$ cat config.mk
export PLATFORM = ihp-sg13g2
export DESIGN_NAME = sgdmac_read_mo
export DESIGN_NICKNAME = d
export VERILOG_FILES = /design/src/rtl/sgdmac_read_mo.sv
export SDC_FILE = /design/constraint.sdc
export NUM_CORES = 1
export LEC_CHECK = 0
export ABC_CLOCK_PERIOD_IN_PS = 2500
export BUFFER_PORTS_ARGS = -buffer_cell sg13g2_buf_2
export CELL_PAD_IN_SITES_DETAIL_PLACEMENT = 1
export CELL_PAD_IN_SITES_GLOBAL_PLACEMENT = 1
export CORE_ASPECT_RATIO = 1.25
export CORE_MARGIN = 20
export CORE_UTILIZATION = 38
export DETAILED_ROUTE_END_ITERATION = 8
export PLACE_DENSITY_LB_ADDON = 0.1
export SETUP_SLACK_MARGIN = 0.5
export SYNTH_ARGS = -nofsm -noshare
export SYNTH_HDL_FRONTEND = slang
export SYNTH_SLANG_ARGS = --single-unit
export TNS_END_PERCENT = 50
$ cat constraint.sdc
create_clock -name clk -period 2.5 [get_ports clk]
set_input_delay 0.125 -clock clk [delete_from_list [all_inputs] [get_ports clk]]
set_output_delay 0.125 -clock clk [all_outputs]
set_load 0.03 [all_outputs]
$ cat src/rtl/sgdmac_read_mo.sv
// Scatter-gather DMA read mover: splits a byte-count command into AXI INCR read bursts
// that never cross 4 KB, bounded by outstanding-burst count and pre-reserved buffer space.
module sgdmac_read_mo #(
  parameter int         DATA_W          = 32,
  parameter int         MAX_BURST       = 16,
  parameter int         MAX_OUTSTANDING = 4,
  parameter int         FIFO_DEPTH      = 64,
  parameter logic [3:0] AXI_ID          = 4'h0
) (
  input  logic                          clk,
  input  logic                          rst_n,
  output logic [3:0]                    arid_o,
  output logic [31:0]                   araddr_o,
  output logic [3:0]                    arlen_o,
  output logic [2:0]                    arsize_o,
  output logic [1:0]                    arburst_o,
  output logic                          arvalid_o,
  input  logic                          arready_i,
  input  logic [3:0]                    rid_i,
  input  logic [DATA_W-1:0]             rdata_i,
  input  logic [1:0]                    rresp_i,
  input  logic                          rlast_i,
  input  logic                          rvalid_i,
  output logic                          rready_o,
  input  logic                          start_i,
  input  logic [47:0]                   cmd_i,
  output logic                          done_o,
  output logic                          err_o,
  input  logic [$clog2(FIFO_DEPTH):0]   fifo_free_i,
  output logic                          fifo_wren_o,
  output logic [DATA_W-1:0]             fifo_wdata_o
);

  localparam int BYTES = DATA_W / 8;
  localparam int LB    = $clog2(BYTES);
  localparam int OW    = $clog2(MAX_OUTSTANDING + 1);
  localparam int RW    = $clog2(MAX_OUTSTANDING * MAX_BURST + 1);

  typedef enum logic [1:0] {IDLE, ISSUE, DRAIN} state_t;

  state_t        state;
  logic [31:0]   addr;
  logic [15:0]   remaining;
  logic [OW-1:0] outstanding;
  logic [RW-1:0] reserved;
  logic          err;

  logic [12:0]   room_bytes;
  logic [12:0]   room_beats;
  logic [15:0]   blen;
  logic          can_issue;
  logic          ar_hs;
  logic          r_hs;
  logic [4:0]    ar_len;
  logic [15:0]   cmd_beats;
  logic          unused;

  assign room_bytes = 13'h1000 - {1'b0, addr[11:0]};
  assign room_beats = room_bytes >> LB;
  assign cmd_beats  = 16'(cmd_i[15:0] >> LB);

  always_comb begin
    blen = 16'(MAX_BURST);
    if (remaining < blen) blen = remaining;
    if ({3'b000, room_beats} < blen) blen = {3'b000, room_beats};
  end

  // A new AR is only launched when none is pending, so its fields stay frozen until arready.
  assign can_issue = (state == ISSUE) && !arvalid_o && (remaining != 16'd0) &&
                     (outstanding < OW'(MAX_OUTSTANDING)) && !err &&
                     (32'(fifo_free_i) >= 32'(reserved) + 32'(blen));

  assign ar_hs  = arvalid_o & arready_i;
  assign r_hs   = rvalid_i & rready_o;
  assign ar_len = {1'b0, arlen_o} + 5'd1;

  assign rready_o     = (outstanding != '0);
  assign fifo_wren_o  = r_hs & ~err & ~rresp_i[1];
  assign fifo_wdata_o = rdata_i;
  assign done_o       = (state == IDLE);
  assign err_o        = err;
  assign arid_o       = AXI_ID;
  assign arsize_o     = 3'(LB);
  assign arburst_o    = 2'b01;

  // Responses return in order, so the ID and the low response bit carry no information here.
  assign unused = &{1'b0, rid_i, rresp_i[0]};

  always_ff @(posedge clk or negedge rst_n) begin
    if (!rst_n) begin
      state       <= IDLE;
      addr        <= '0;
      remaining   <= '0;
      outstanding <= '0;
      reserved    <= '0;
      err         <= 1'b0;
      arvalid_o   <= 1'b0;
      araddr_o    <= '0;
      arlen_o     <= '0;
    end else begin
      outstanding <= outstanding + OW'(ar_hs) - OW'(r_hs & rlast_i);
      reserved    <= reserved + (ar_hs ? RW'(ar_len) : '0) - RW'(r_hs);
      if (r_hs && rresp_i[1]) err <= 1'b1;
      if (ar_hs) begin
        arvalid_o <= 1'b0;
        addr      <= addr + (32'(ar_len) << LB);
        remaining <= remaining - 16'(ar_len);
      end

      case (state)
        IDLE: begin
          if (start_i) begin
            addr      <= cmd_i[47:16] & ~32'(BYTES - 1);
            remaining <= cmd_beats;
            err       <= 1'b0;
            state     <= (cmd_beats == 16'd0) ? DRAIN : ISSUE;
          end
        end
        ISSUE: begin
          if (can_issue) begin
            arvalid_o <= 1'b1;
            araddr_o  <= addr;
            arlen_o   <= 4'(blen - 16'd1);
          end else if (!arvalid_o && ((remaining == 16'd0) || err)) begin
            state <= DRAIN;
          end
        end
        DRAIN: begin
          if ((outstanding == '0) && (reserved == '0)) state <= IDLE;
        end
        default: state <= IDLE;
      endcase
    end
  end

endmodule

==> results of run 1 <==
-- timing repair --
action / 4_1_cts / 5_1_grt
cloned: 0 / 0
setup buffers: 25 / 8
pin swaps: 41 / 26
setup endpoints to repair: 56 / 57
endpoints found under the hold margin: 40 / 2
hold buffers: 40 / 2
gates resized for setup: 40 / 21
-- through the flow --
| stage | area, um2 | TNS (ns) | power (mW) | hold slack [ns] | setup slack, ns |
|---|---|---|---|---|---|
| after global routing | 14400 | -16.18 | 8.86 | 0.00956 | -0.490 |
| after detailed placement | 12300 | -5.31 | 6.64 | 0.250 | -0.179 |
| after CTS | 14100 | -3.14 | 8.30 | 0.000459 | -0.109 |
| after floorplan | 11200 | 0 | 5.71 | 0.199 | 0.123 |
| final | 14400 | -8.35 | 8.36 | 0.0166 | -0.312 |
| after global placement | 12300 | -3.56 | 6.52 | 0.250 | -0.120 |
-- cell type report --
| cell class | count | share of cell area (%) |
|---|---|---|
| clock inverters | 2 | 0.0758 |
| inverters | 31 | 1.19 |
| multi-input cells | 504 | 38.5 |
| clock buffers | 29 | 5.82 |
| flip-flops and latches | 94 | 32.2 |
| tie cells | 11 | 0.556 |
| repair buffers | 311 | 21.6 |
-- per-layer routing --
| metal | vias to the layer above | GRT usage (%) | share of wire (%) |
|---|---|---|---|
| Metal5 | - | 0 | 0 |
| Metal4 | 0 | 0.137 | 1.6 |
| Metal3 | 88 | 11.6 | 39 |
| Metal2 | 2670 | 21.8 | 59 |
| Metal1 | 2987 | - | - |
-- state kept, by name, indices dropped and copies added (netlist names) --
register,flops
outstanding,3
arvalid_o,1
state,2
err_o,1
araddr_o,30
reserved,7
remaining,16
addr,30
arlen_o,4
-- placed cells by master (no fill, tap or decap), drive strengths merged, types with 10 or more instances in the layout --
master and instances:
buf 298, dfrbpq 94, o21ai 86, nand2 81, xnor2 50, dlygate4sd3 42
mux2 39, nor2 38, inv 33, a21oi 32, xor2 23, nand3 18
nor3 18, nor2b 15, and2 13, a22oi 11, nor4 10
-- cell families after synthesis --
group,count (synthesis),synth area share (%)
mux,39,6.41
xor+xnor,73,9.60
buf+inv,121,9.35
simple gates,245,19.8
other cells,2,0.131
compound gates,147,13.0
flops,94,41.7
-- power groups by stage --
| stage | clock network [mW] | logic (mW) | registers (mW) |
|---|---|---|---|
| floorplan | 0 | 2.20 | 3.52 |
| global placement | 0 | 3.11 | 3.41 |
| detailed placement | 0 | 3.21 | 3.43 |
| CTS | 1.53 | 3.34 | 3.43 |
| global route | 1.59 | 3.77 | 3.50 |
| finish | 1.50 | 3.43 | 3.43 |
-- worst max-delay path: cells and delay by family (launching register included) --
family / cells / cell delay, ns
AOI/OAI and AO/OA: 3 / 0.53
xor gates and xnor gates: 1 / 0.09
buffers and inverters: 18 / 1.23
DFF: 1 / 0.19
muxes: 1 / 0.11
and+or+nand+nor: 4 / 0.53
-- worst paths after layout --
path	slack [ns]	endpoint	cells after the start
worst max-delay path	-0.31	arlen_o[3]	27
worst min-delay path	0.02	remaining[3]	3
worst max register to register	-0.31	arlen_o[3]	27
worst min register to register	0.30	outstanding[1]	1
max in group asynchronous	1.72	araddr_o[2]	4
min in group asynchronous	0.05	addr[17]	1
==> flow_metrics.tcl, run 1 <==
set metrics [dict create \
    status "complete, but fails checks" \
    violations "fanout limit, setup timing" \
    swShare_pct 32.5 \
    die_area_um2 44400 \
    fin_crit_ns 2.81 \
    port_buffers 96 \
    relSlewSlack_pct 88.0 \
    switching_power_mw 2.72 \
    fp-row-count 49 \
    syn_to_final_growth_pct 30.1 \
    clock_power_share_pct 17.9 \
    drv_fanout 1 \
    wl_metal4_um 440 \
    io_pins 181 \
    fillerInstances 1943 \
    grt_use_total_pct 8.15 \
    n_tap_cell 0 \
    vias 5745 \
    cp_max_fo 4 \
    netlist.area_leader.share_pct 41.7 \
    worst_pin_slew_ns 0.301 \
    place_inst 876 \
    hpwlAfterDp_mm 20.7 \
    ys_seq_area_share_pct 41.7 \
    ant_nets 0 \
    diodes 0 \
    hold_viol_final 0 \
    power_density_nw_per_um2 582 \
    synth_top_area_cell "dfrbpq_1" \
    crit_path_frequent_cell "buf_2" \
    syn-cell-area_um2 11000 \
    crit-reg2reg-launch "remaining[0]" \
    clock-root-buffer "buf_8" \
    detail_route.wirelength_mm 26.9 \
    ir_worst_vdd_mv 15.3 \
    clkSlewWorstSetupHoldPaths_ns 0.03 \
    fin_crit_sh_pct 112 \
    syn_inst 721 \
    cp-start-kind "flop" \
    crit_arrival_ns 3.00 \
    synth_flop_cell "dfrbpq_1" \
    seqPwrFrac_pct 41.0 \
    critPathRequiredTime_ns 2.69 \
    coreArea_um2 28200 \
    tritoncts "built" \
    setup_viol 35 \
    drcViolationCount 0 \
    synth_seq_cells 94 \
    synthTopCellsByArea "dfrbpq_1 (42%), o21ai_1 (7.1%), xnor2_1 (6.6%), mux2_1 (6.4%), nand2_1 (5.3%)" \
    end_kind "flop" \
    grt_pass1_wl_mm 41.9 \
    cts.sinks 94 \
    htreeDepth 4 \
    path_class "flop to flop" \
    intPower_mw 5.65 \
    rsz0062_at_grt "yes" \
    timing.fmax_mhz 356 \
    start_util_pct 39.2 \
    clk_latency_ns 0.30 \
    wl_metal3_mm 10.6 \
    multi_input_area_um2 5530 \
    comb_power_share_pct 41.1 \
    gp_congestion 0.535 \
    final_util_pct 51.0 \
    layout-drive-gt1-share_pct 19.6 \
    hp-class "input port to flop" \
    drv_cap 0 \
    min-delay-start "cmd_i[5]" \
    vias_per_cell 5.85 \
    synth.distinct_cells 35 \
    final_cells 982 \
    postSynthAreaPerCell_um2 15.3 \
    cts_buffer_depth 2 \
    grt_max_degree 17 \
    setup_ws_ns -0.312 \
    regArea_um2 4620 \
    p_leak_nw 869 \
    cp-startpoint "remaining[0]" \
    synth_commonest_cells "dfrbpq_1 (94), o21ai_1 (86), nand2_1 (81)" \
    drtIter0Drc 281 \
    cts_made_buffers 17 \
    dieWidth_um 192 \
    overflow 0 \
    drt-pass1-iter-count 4 \
    antenna_found_initial 0 \
    slew_violations 0 \
    crit_slowest_cell "o21ai_1" \
    final_nets 1069 \
    post_drt_wl_per_cell_um 27.4 \
    grt_pass1_vias 6151 \
    slowest_delay_ns 0.21 \
    wl_metal2_mm 15.9 \
    clock_skew_ns 0.00645 \
    yosysWarnings 1 \
    synth_most_common_cell "dfrbpq_1" \
    die_y_um 231 \
]
No activity file was read; power rests on OpenSTA's default activity.
==> run 2: changes to the inputs <==
CORE_ASPECT_RATIO = 1.1   (was 1.25)
==> run 2 against run 1 <==
The run still ends with fanout limit, setup timing unresolved. Combinational power about the same. Core utilization decreased by 0.69 points. Register-to-register slack gained 0.10 ns. Hold slack improved by 0.0029 ns. Count of clock-buffer cells in the layout up 1. Via count down 2.4%. Largest cell class unchanged. Highest routed layer unchanged.
==> flow_metrics.tcl, run 2 (synthesis gave the netlist of run 1 again) <==
set metrics [dict create \
    wl_metal2_mm 15.2 \
    coreArea_um2 28200 \
    fin_crit_sh_pct 108 \
    setup_viol 35 \
    crit_arrival_ns 2.90 \
    reg2reg_depth 19 \
    layout-drive-gt1-share_pct 18.8 \
    intPower_mw 5.66 \
    seqPwrFrac_pct 41.0 \
    fp-row-count 46 \
    overflow 0 \
    place_area_um2 12300 \
    diodes 0 \
    hp-class "input port to flop" \
    final_area_um2 14200 \
    htreeDepth 4 \
    relSlewSlack_pct 86.1 \
    rsz0062_at_grt "yes" \
    antenna_found_initial 0 \
    cts_buffer_depth 2 \
    detail_route.wirelength_mm 26.4 \
    fin_crit_ns 2.71 \
    clk_latency_ns 0.31 \
    swShare_pct 32.2 \
    drv_cap 0 \
    cts_made_buffers 17 \
    slowest_delay_ns 0.20 \
    ir_worst_vdd_mv 46.5 \
    die_y_um 219 \
    wl_metal4_um 570 \
    port_buffers 96 \
    vias_per_cell 5.82 \
    clock_power_share_pct 18.0 \
    violations "fanout limit, setup timing" \
    p_leak_nw 884 \
    grt_max_degree 17 \
    critPathRequiredTime_ns 2.69 \
    final_cell_mix "buf_1 (135), buf_2 (120), o21ai_1 (86), dfrbpq_1 (86), nand2_1 (81)" \
    die_area_um2 44300 \
    post_drt_wl_per_cell_um 27.3 \
    timing.fmax_mhz 369 \
    gp_congestion 0.544 \
    worst_pin_slew_ns 0.348 \
    comb_power_share_pct 41.0 \
    drtIter0Drc 199 \
    cts.sinks 94 \
    clock-root-buffer "buf_8" \
    grt_pass1_wl_mm 41.4 \
    layout_commonest_cell "buf_1" \
    cp-start-kind "flop" \
    top_regs "addr: 30 flops, araddr_o: 30 flops, remaining: 16 flops" \
    clkSlewWorstSetupHoldPaths_ns 0.03 \
    grt_use_total_pct 8.04 \
    dieWidth_um 203 \
    power_density_nw_per_um2 588 \
    path_class "flop to flop" \
    drcViolationCount 0 \
    crit_path_frequent_cell "o21ai_1" \
    end_kind "flop" \
    syn_to_final_growth_pct 28.5 \
    crit_slowest_cell "dfrbpq_2" \
    clock_skew_ns 0.0181 \
    final_util_pct 50.3 \
    final_nets 1050 \
    fin_total_pwr_mw 8.34 \
    vias 5608 \
    drv_fanout 1 \
    cp_max_fo 6 \
    setup_ws_ns -0.209 \
    slew_violations 0 \
    io_pins 181 \
    crit_chain "o21ai_1, buf_2, nand3b_1, a21o_1, a221oi_1, nand3b_1, a22oi_1, buf_2, o21ai_1, nand4_1, a21oi_2, o21ai_1, a22oi_1, a21oi_1, o21ai_1, buf_8, buf_8, buf_16, mux2_1" \
    status "complete, but fails checks" \
    whs_path_depth 3 \
    start_util_pct 39.1 \
    wl_metal3_mm 10.6 \
    setup_tns_ns -5.87 \
    ant_nets 0 \
    switching_power_mw 2.68 \
    grt_pass1_vias 6135 \
    hpwlAfterDp_mm 21.0 \
    drt-pass1-iter-count 4 \
    tritoncts "built" \
    n_tap_cell 0 \
    hold_viol_final 0 \
]
## run 2: cell types whose count changed in the layout (fill, tap and decap cells not counted), moves of 2 or more
cell           previous run  this run
buf_1                   150       135
dlygate4sd3_1            42        38
dfrbpq_1                 83        86
dfrbpq_2                 11         8
a21oi_1                  26        28
a21oi_2                   6         4
nand2_1                  79        81
nand2_2                   2         0
## run 2: per-layer routing
metal | vias to the layer above | track usage, % | share of wire [%]
Metal4 | 0 | 0.240 | 2.2
Metal1 | 2950 | - | -
Metal3 | 86 | 11.7 | 40
Metal2 | 2572 | 21.3 | 58
Metal5 | - | 0 | 0
## run 2: worst paths after layout
path                       slack, ns            to          from
setup reg to reg               -0.21  araddr_o[30]       addr[2]
hold / removal                  0.02  remaining[6]      cmd_i[8]
setup / recovery               -0.21  araddr_o[30]       addr[2]
min in group asynchronous       0.06      addr[18]         rst_n
hold reg to reg                 0.32  araddr_o[29]  araddr_o[29]
max in group asynchronous       1.71  araddr_o[11]         rst_n
## run 2: cell type report
cell class                 count  area, um2
clock buffer                  30        844
clock inverter                 2       10.9
fill                        1932      14000
inverter                      31        171
multi-input combinational    504       5490
sequential                    94       4620
tie                           11       79.8
timing repair buffer         292       2970
## run 2: stage by stage
stage                     setup slack [ns]  hold WS [ns]  std cells
final                               -0.209        0.0195        964
after detailed placement            -0.262         0.250        885
after global placement              -0.168         0.250        885
after global routing                -0.388       0.00119        964
after floorplan                      0.123         0.199        730
after CTS                           -0.129      0.000324        961
## run 2: critical path: cells and delay by family (launching register included)
family,cells,cell delay [ns]
buffers and inverters,5,0.53
DFF,1,0.20
muxes,1,0.14
and+or+nand+nor,3,0.44
AOI/OAI and AO/OA,10,1.30
## run 2: power groups by stage
stage / logic (mW) / registers [mW] / clock network, mW
after detailed placement: 3.21 / 3.43 / 0
after global routing: 3.76 / 3.50 / 1.60
after global placement: 3.12 / 3.41 / 0
after CTS: 3.39 / 3.43 / 1.53
final: 3.42 / 3.42 / 1.50
after floorplan: 2.20 / 3.52 / 0
## run 2: timing repair
item	4_1_cts	5_1_grt
setup endpoints to repair	58	55
pin swaps	37	13
hold buffers	36	2
setup buffers	8	1
hold endpoints to repair	36	2
gates resized for setup	37	10
==> run 3: changes to the inputs <==
SKIP_LAST_GASP = 1   (was unset)
==> run 3 against run 2 <==
The flow still finishes with violations (fanout limit, setup timing). Global-route usage barely moved. Core utilization shrank 0.46 points. Register-to-register slack barely moved. Design area decreased by 0.92%. Wire length barely moved. Flip-flop and latch count unchanged. Via count increased by 0.55%. Worst setup slack lost 0.0058 ns. Die area unchanged. Critical path depth unchanged. Critical path type unchanged. Largest cell class unchanged.
==> flow_metrics.tcl, run 3 (synthesis gave the netlist of run 1 again) <==
set metrics [dict create \
    status "complete, but fails checks" \
    violations "fanout limit, setup timing" \
    grt_max_degree 17 \
    wl_metal3_mm 10.7 \
    multi_input_area_um2 5440 \
    crit_arrival_ns 2.90 \
    vias_per_cell 5.84 \
    port_buffers 96 \
    place_inst 885 \
    ff2ff_setup_slack_ns -0.22 \
    syn_to_final_growth_pct 27.3 \
    clkSlewWorstSetupHoldPaths_ns 0.03 \
    clock_skew_ns 0.0145 \
    cp-start-kind "flop" \
    min-delay-start "cmd_i[7]" \
    post_drt_wl_per_cell_um 27.3 \
    whs_path_depth 3 \
    place_area_um2 12300 \
    seqPwrFrac_pct 41.3 \
    diodes 0 \
    r2r_end "araddr_o[30]" \
    switching_power_mw 2.66 \
    path_class "flop to flop" \
    clock-root-buffer "buf_8" \
    drt-pass1-iter-count 4 \
    relSlewSlack_pct 86.4 \
    cpLargestDelayFamily "compound AO/OA/AOI/OAI gates" \
    dp_slack_ns -0.262 \
    rsz0062_at_grt "yes" \
    cts.sinks 94 \
    hold_path_end "remaining[5]" \
    end_kind "flop" \
    drv_cap 0 \
    final_cell_mix "buf_1 (148), buf_2 (111), dfrbpq_1 (87)" \
    top_regs "addr: 30 flops, araddr_o: 30 flops, remaining: 16 flops" \
    regArea_um2 4620 \
    die_area_um2 44300 \
    wl_metal2_mm 15.3 \
    final_cells 965 \
    coreArea_um2 28200 \
    setup_viol 37 \
    hp-class "input port to flop" \
    detail_route.wirelength_mm 26.3 \
    setup_ws_ns -0.215 \
    gp_congestion 0.544 \
    cp_num_buf_inv 5 \
    ant_nets 0 \
    io_pins 181 \
    fin_crit_sh_pct 109 \
    whs_ns 0.0192 \
    ir_worst_vdd_mv 16.4 \
    start_util_pct 39.1 \
    crit_slowest_cell "dfrbpq_2" \
    vias 5639 \
    p_leak_nw 889 \
    slew_violations 0 \
    n_tap_cell 0 \
    crit_chain "o21ai_1, buf_2, nand3b_1, a21o_1, a221oi_1, nand3b_1, a22oi_1, buf_2, o21ai_1, nand4_1, a21oi_2, o21ai_1, a22oi_1, a21oi_1, o21ai_1, buf_8, buf_8, buf_16, mux2_1" \
    layout-drive-gt1-share_pct 16.4 \
    worst_pin_slew_ns 0.341 \
    cp_max_fo 6 \
    final_area_um2 14100 \
    cts_buffer_depth 2 \
    slowest_delay_ns 0.20 \
    timing.fmax_mhz 368 \
    reg2reg_depth 19 \
    final_nets 1051 \
    fp-row-count 46 \
    grt_use_total_pct 8.02 \
    die_y_um 219 \
    cts_made_buffers 17 \
    hpwlAfterDp_mm 21.0 \
    antenna_found_initial 0 \
    layout_commonest_cell "buf_1" \
    drtIter0Drc 194 \
    swShare_pct 32.2 \
    overflow 0 \
    drcViolationCount 0 \
    tritoncts "built" \
    fin_total_pwr_mw 8.26 \
    wl_metal4_um 338 \
    comb_power_share_pct 40.4 \
    clock_power_share_pct 18.2 \
    drv_fanout 1 \
    grt_pass1_wl_mm 41.3 \
    critPathRequiredTime_ns 2.69 \
    clk_latency_ns 0.31 \
    power_density_nw_per_um2 588 \
    fin_crit_ns 2.72 \
    htreeDepth 4 \
    intPower_mw 5.60 \
    hold_viol_final 0 \
    crit_path_frequent_cell "o21ai_1" \
    fillerInstances 1942 \
    grt_pass1_vias 6131 \
    crit-reg2reg-launch "addr[2]" \
    dieWidth_um 203 \
]
==> run 3: cell types whose count changed in the layout (fill, tap and decap cells not counted), moves of 2 or more <==
cell,before,now
nor3_2,8,4
nor2_1,32,34
nor3_1,10,14
buf_1,135,148
nor2_2,6,4
buf_2,120,111
==> run 3: through the flow <==
step	setup TNS [ns]	util, %
floorplan	0	-
global placement	-5.42	43.8
detailed placement	-8.75	43.8
CTS	-3.86	49.4
global route	-14.91	49.8
finish	-6.06	49.8
==> run 3: worst max-delay path by stage <==
stage,startpoint,to,slack [ns],cells after the start
3_5_place_dp,remaining[10],araddr_o[30],-0.26,21
5_1_grt,remaining[0],araddr_o[13],-0.39,18
4_1_cts,addr[2],araddr_o[10],-0.13,18
3_3_place_gp,remaining[10],araddr_o[29],-0.17,20
6_report,addr[2],araddr_o[30],-0.22,19
2_1_floorplan,addr[2],araddr_o[26],0.12,19
==> run 3: layout make-up <==
class                           instances  area share [%]
Tie cell                               11           0.568
Inverter                               31            1.20
Multi-Input combinational cell        504            38.7
Clock buffer                           30            6.00
Clock inverter                          2          0.0775
Sequential cell                        94            32.9
Timing Repair Buffer                  293            20.6
==> run 3: power groups by stage <==
stage | sequential (mW) | combinational, mW | clock (mW)
5_1_grt | 3.49 | 3.69 | 1.60
2_1_floorplan | 3.52 | 2.20 | 0
3_3_place_gp | 3.41 | 3.12 | 0
4_1_cts | 3.42 | 3.32 | 1.53
3_5_place_dp | 3.43 | 3.21 | 0
6_report | 3.41 | 3.34 | 1.51
==> run 3: routing by layer <==
metal	global-route usage [%]	up-vias	part of all wire (%)
Metal1	-	2956	-
Metal2	21.3	2599	58
Metal3	11.7	80	40
Metal4	0.240	4	1.3
Metal5	0	-	0.030
==> run 3: tightest hold or removal path: cells and delay by family <==
kind            cells  cell delay (ns)
simple gates        1             0.05
buf+inv             1             0.06
compound gates      1             0.04
==> run 3: what timing repair did <==
item,CTS,global route
setup buffers,8,2
resized for setup,14,5
pin swaps,21,6
setup endpoints to repair,58,63
hold buffers,36,2
endpoints found under the hold margin,36,2
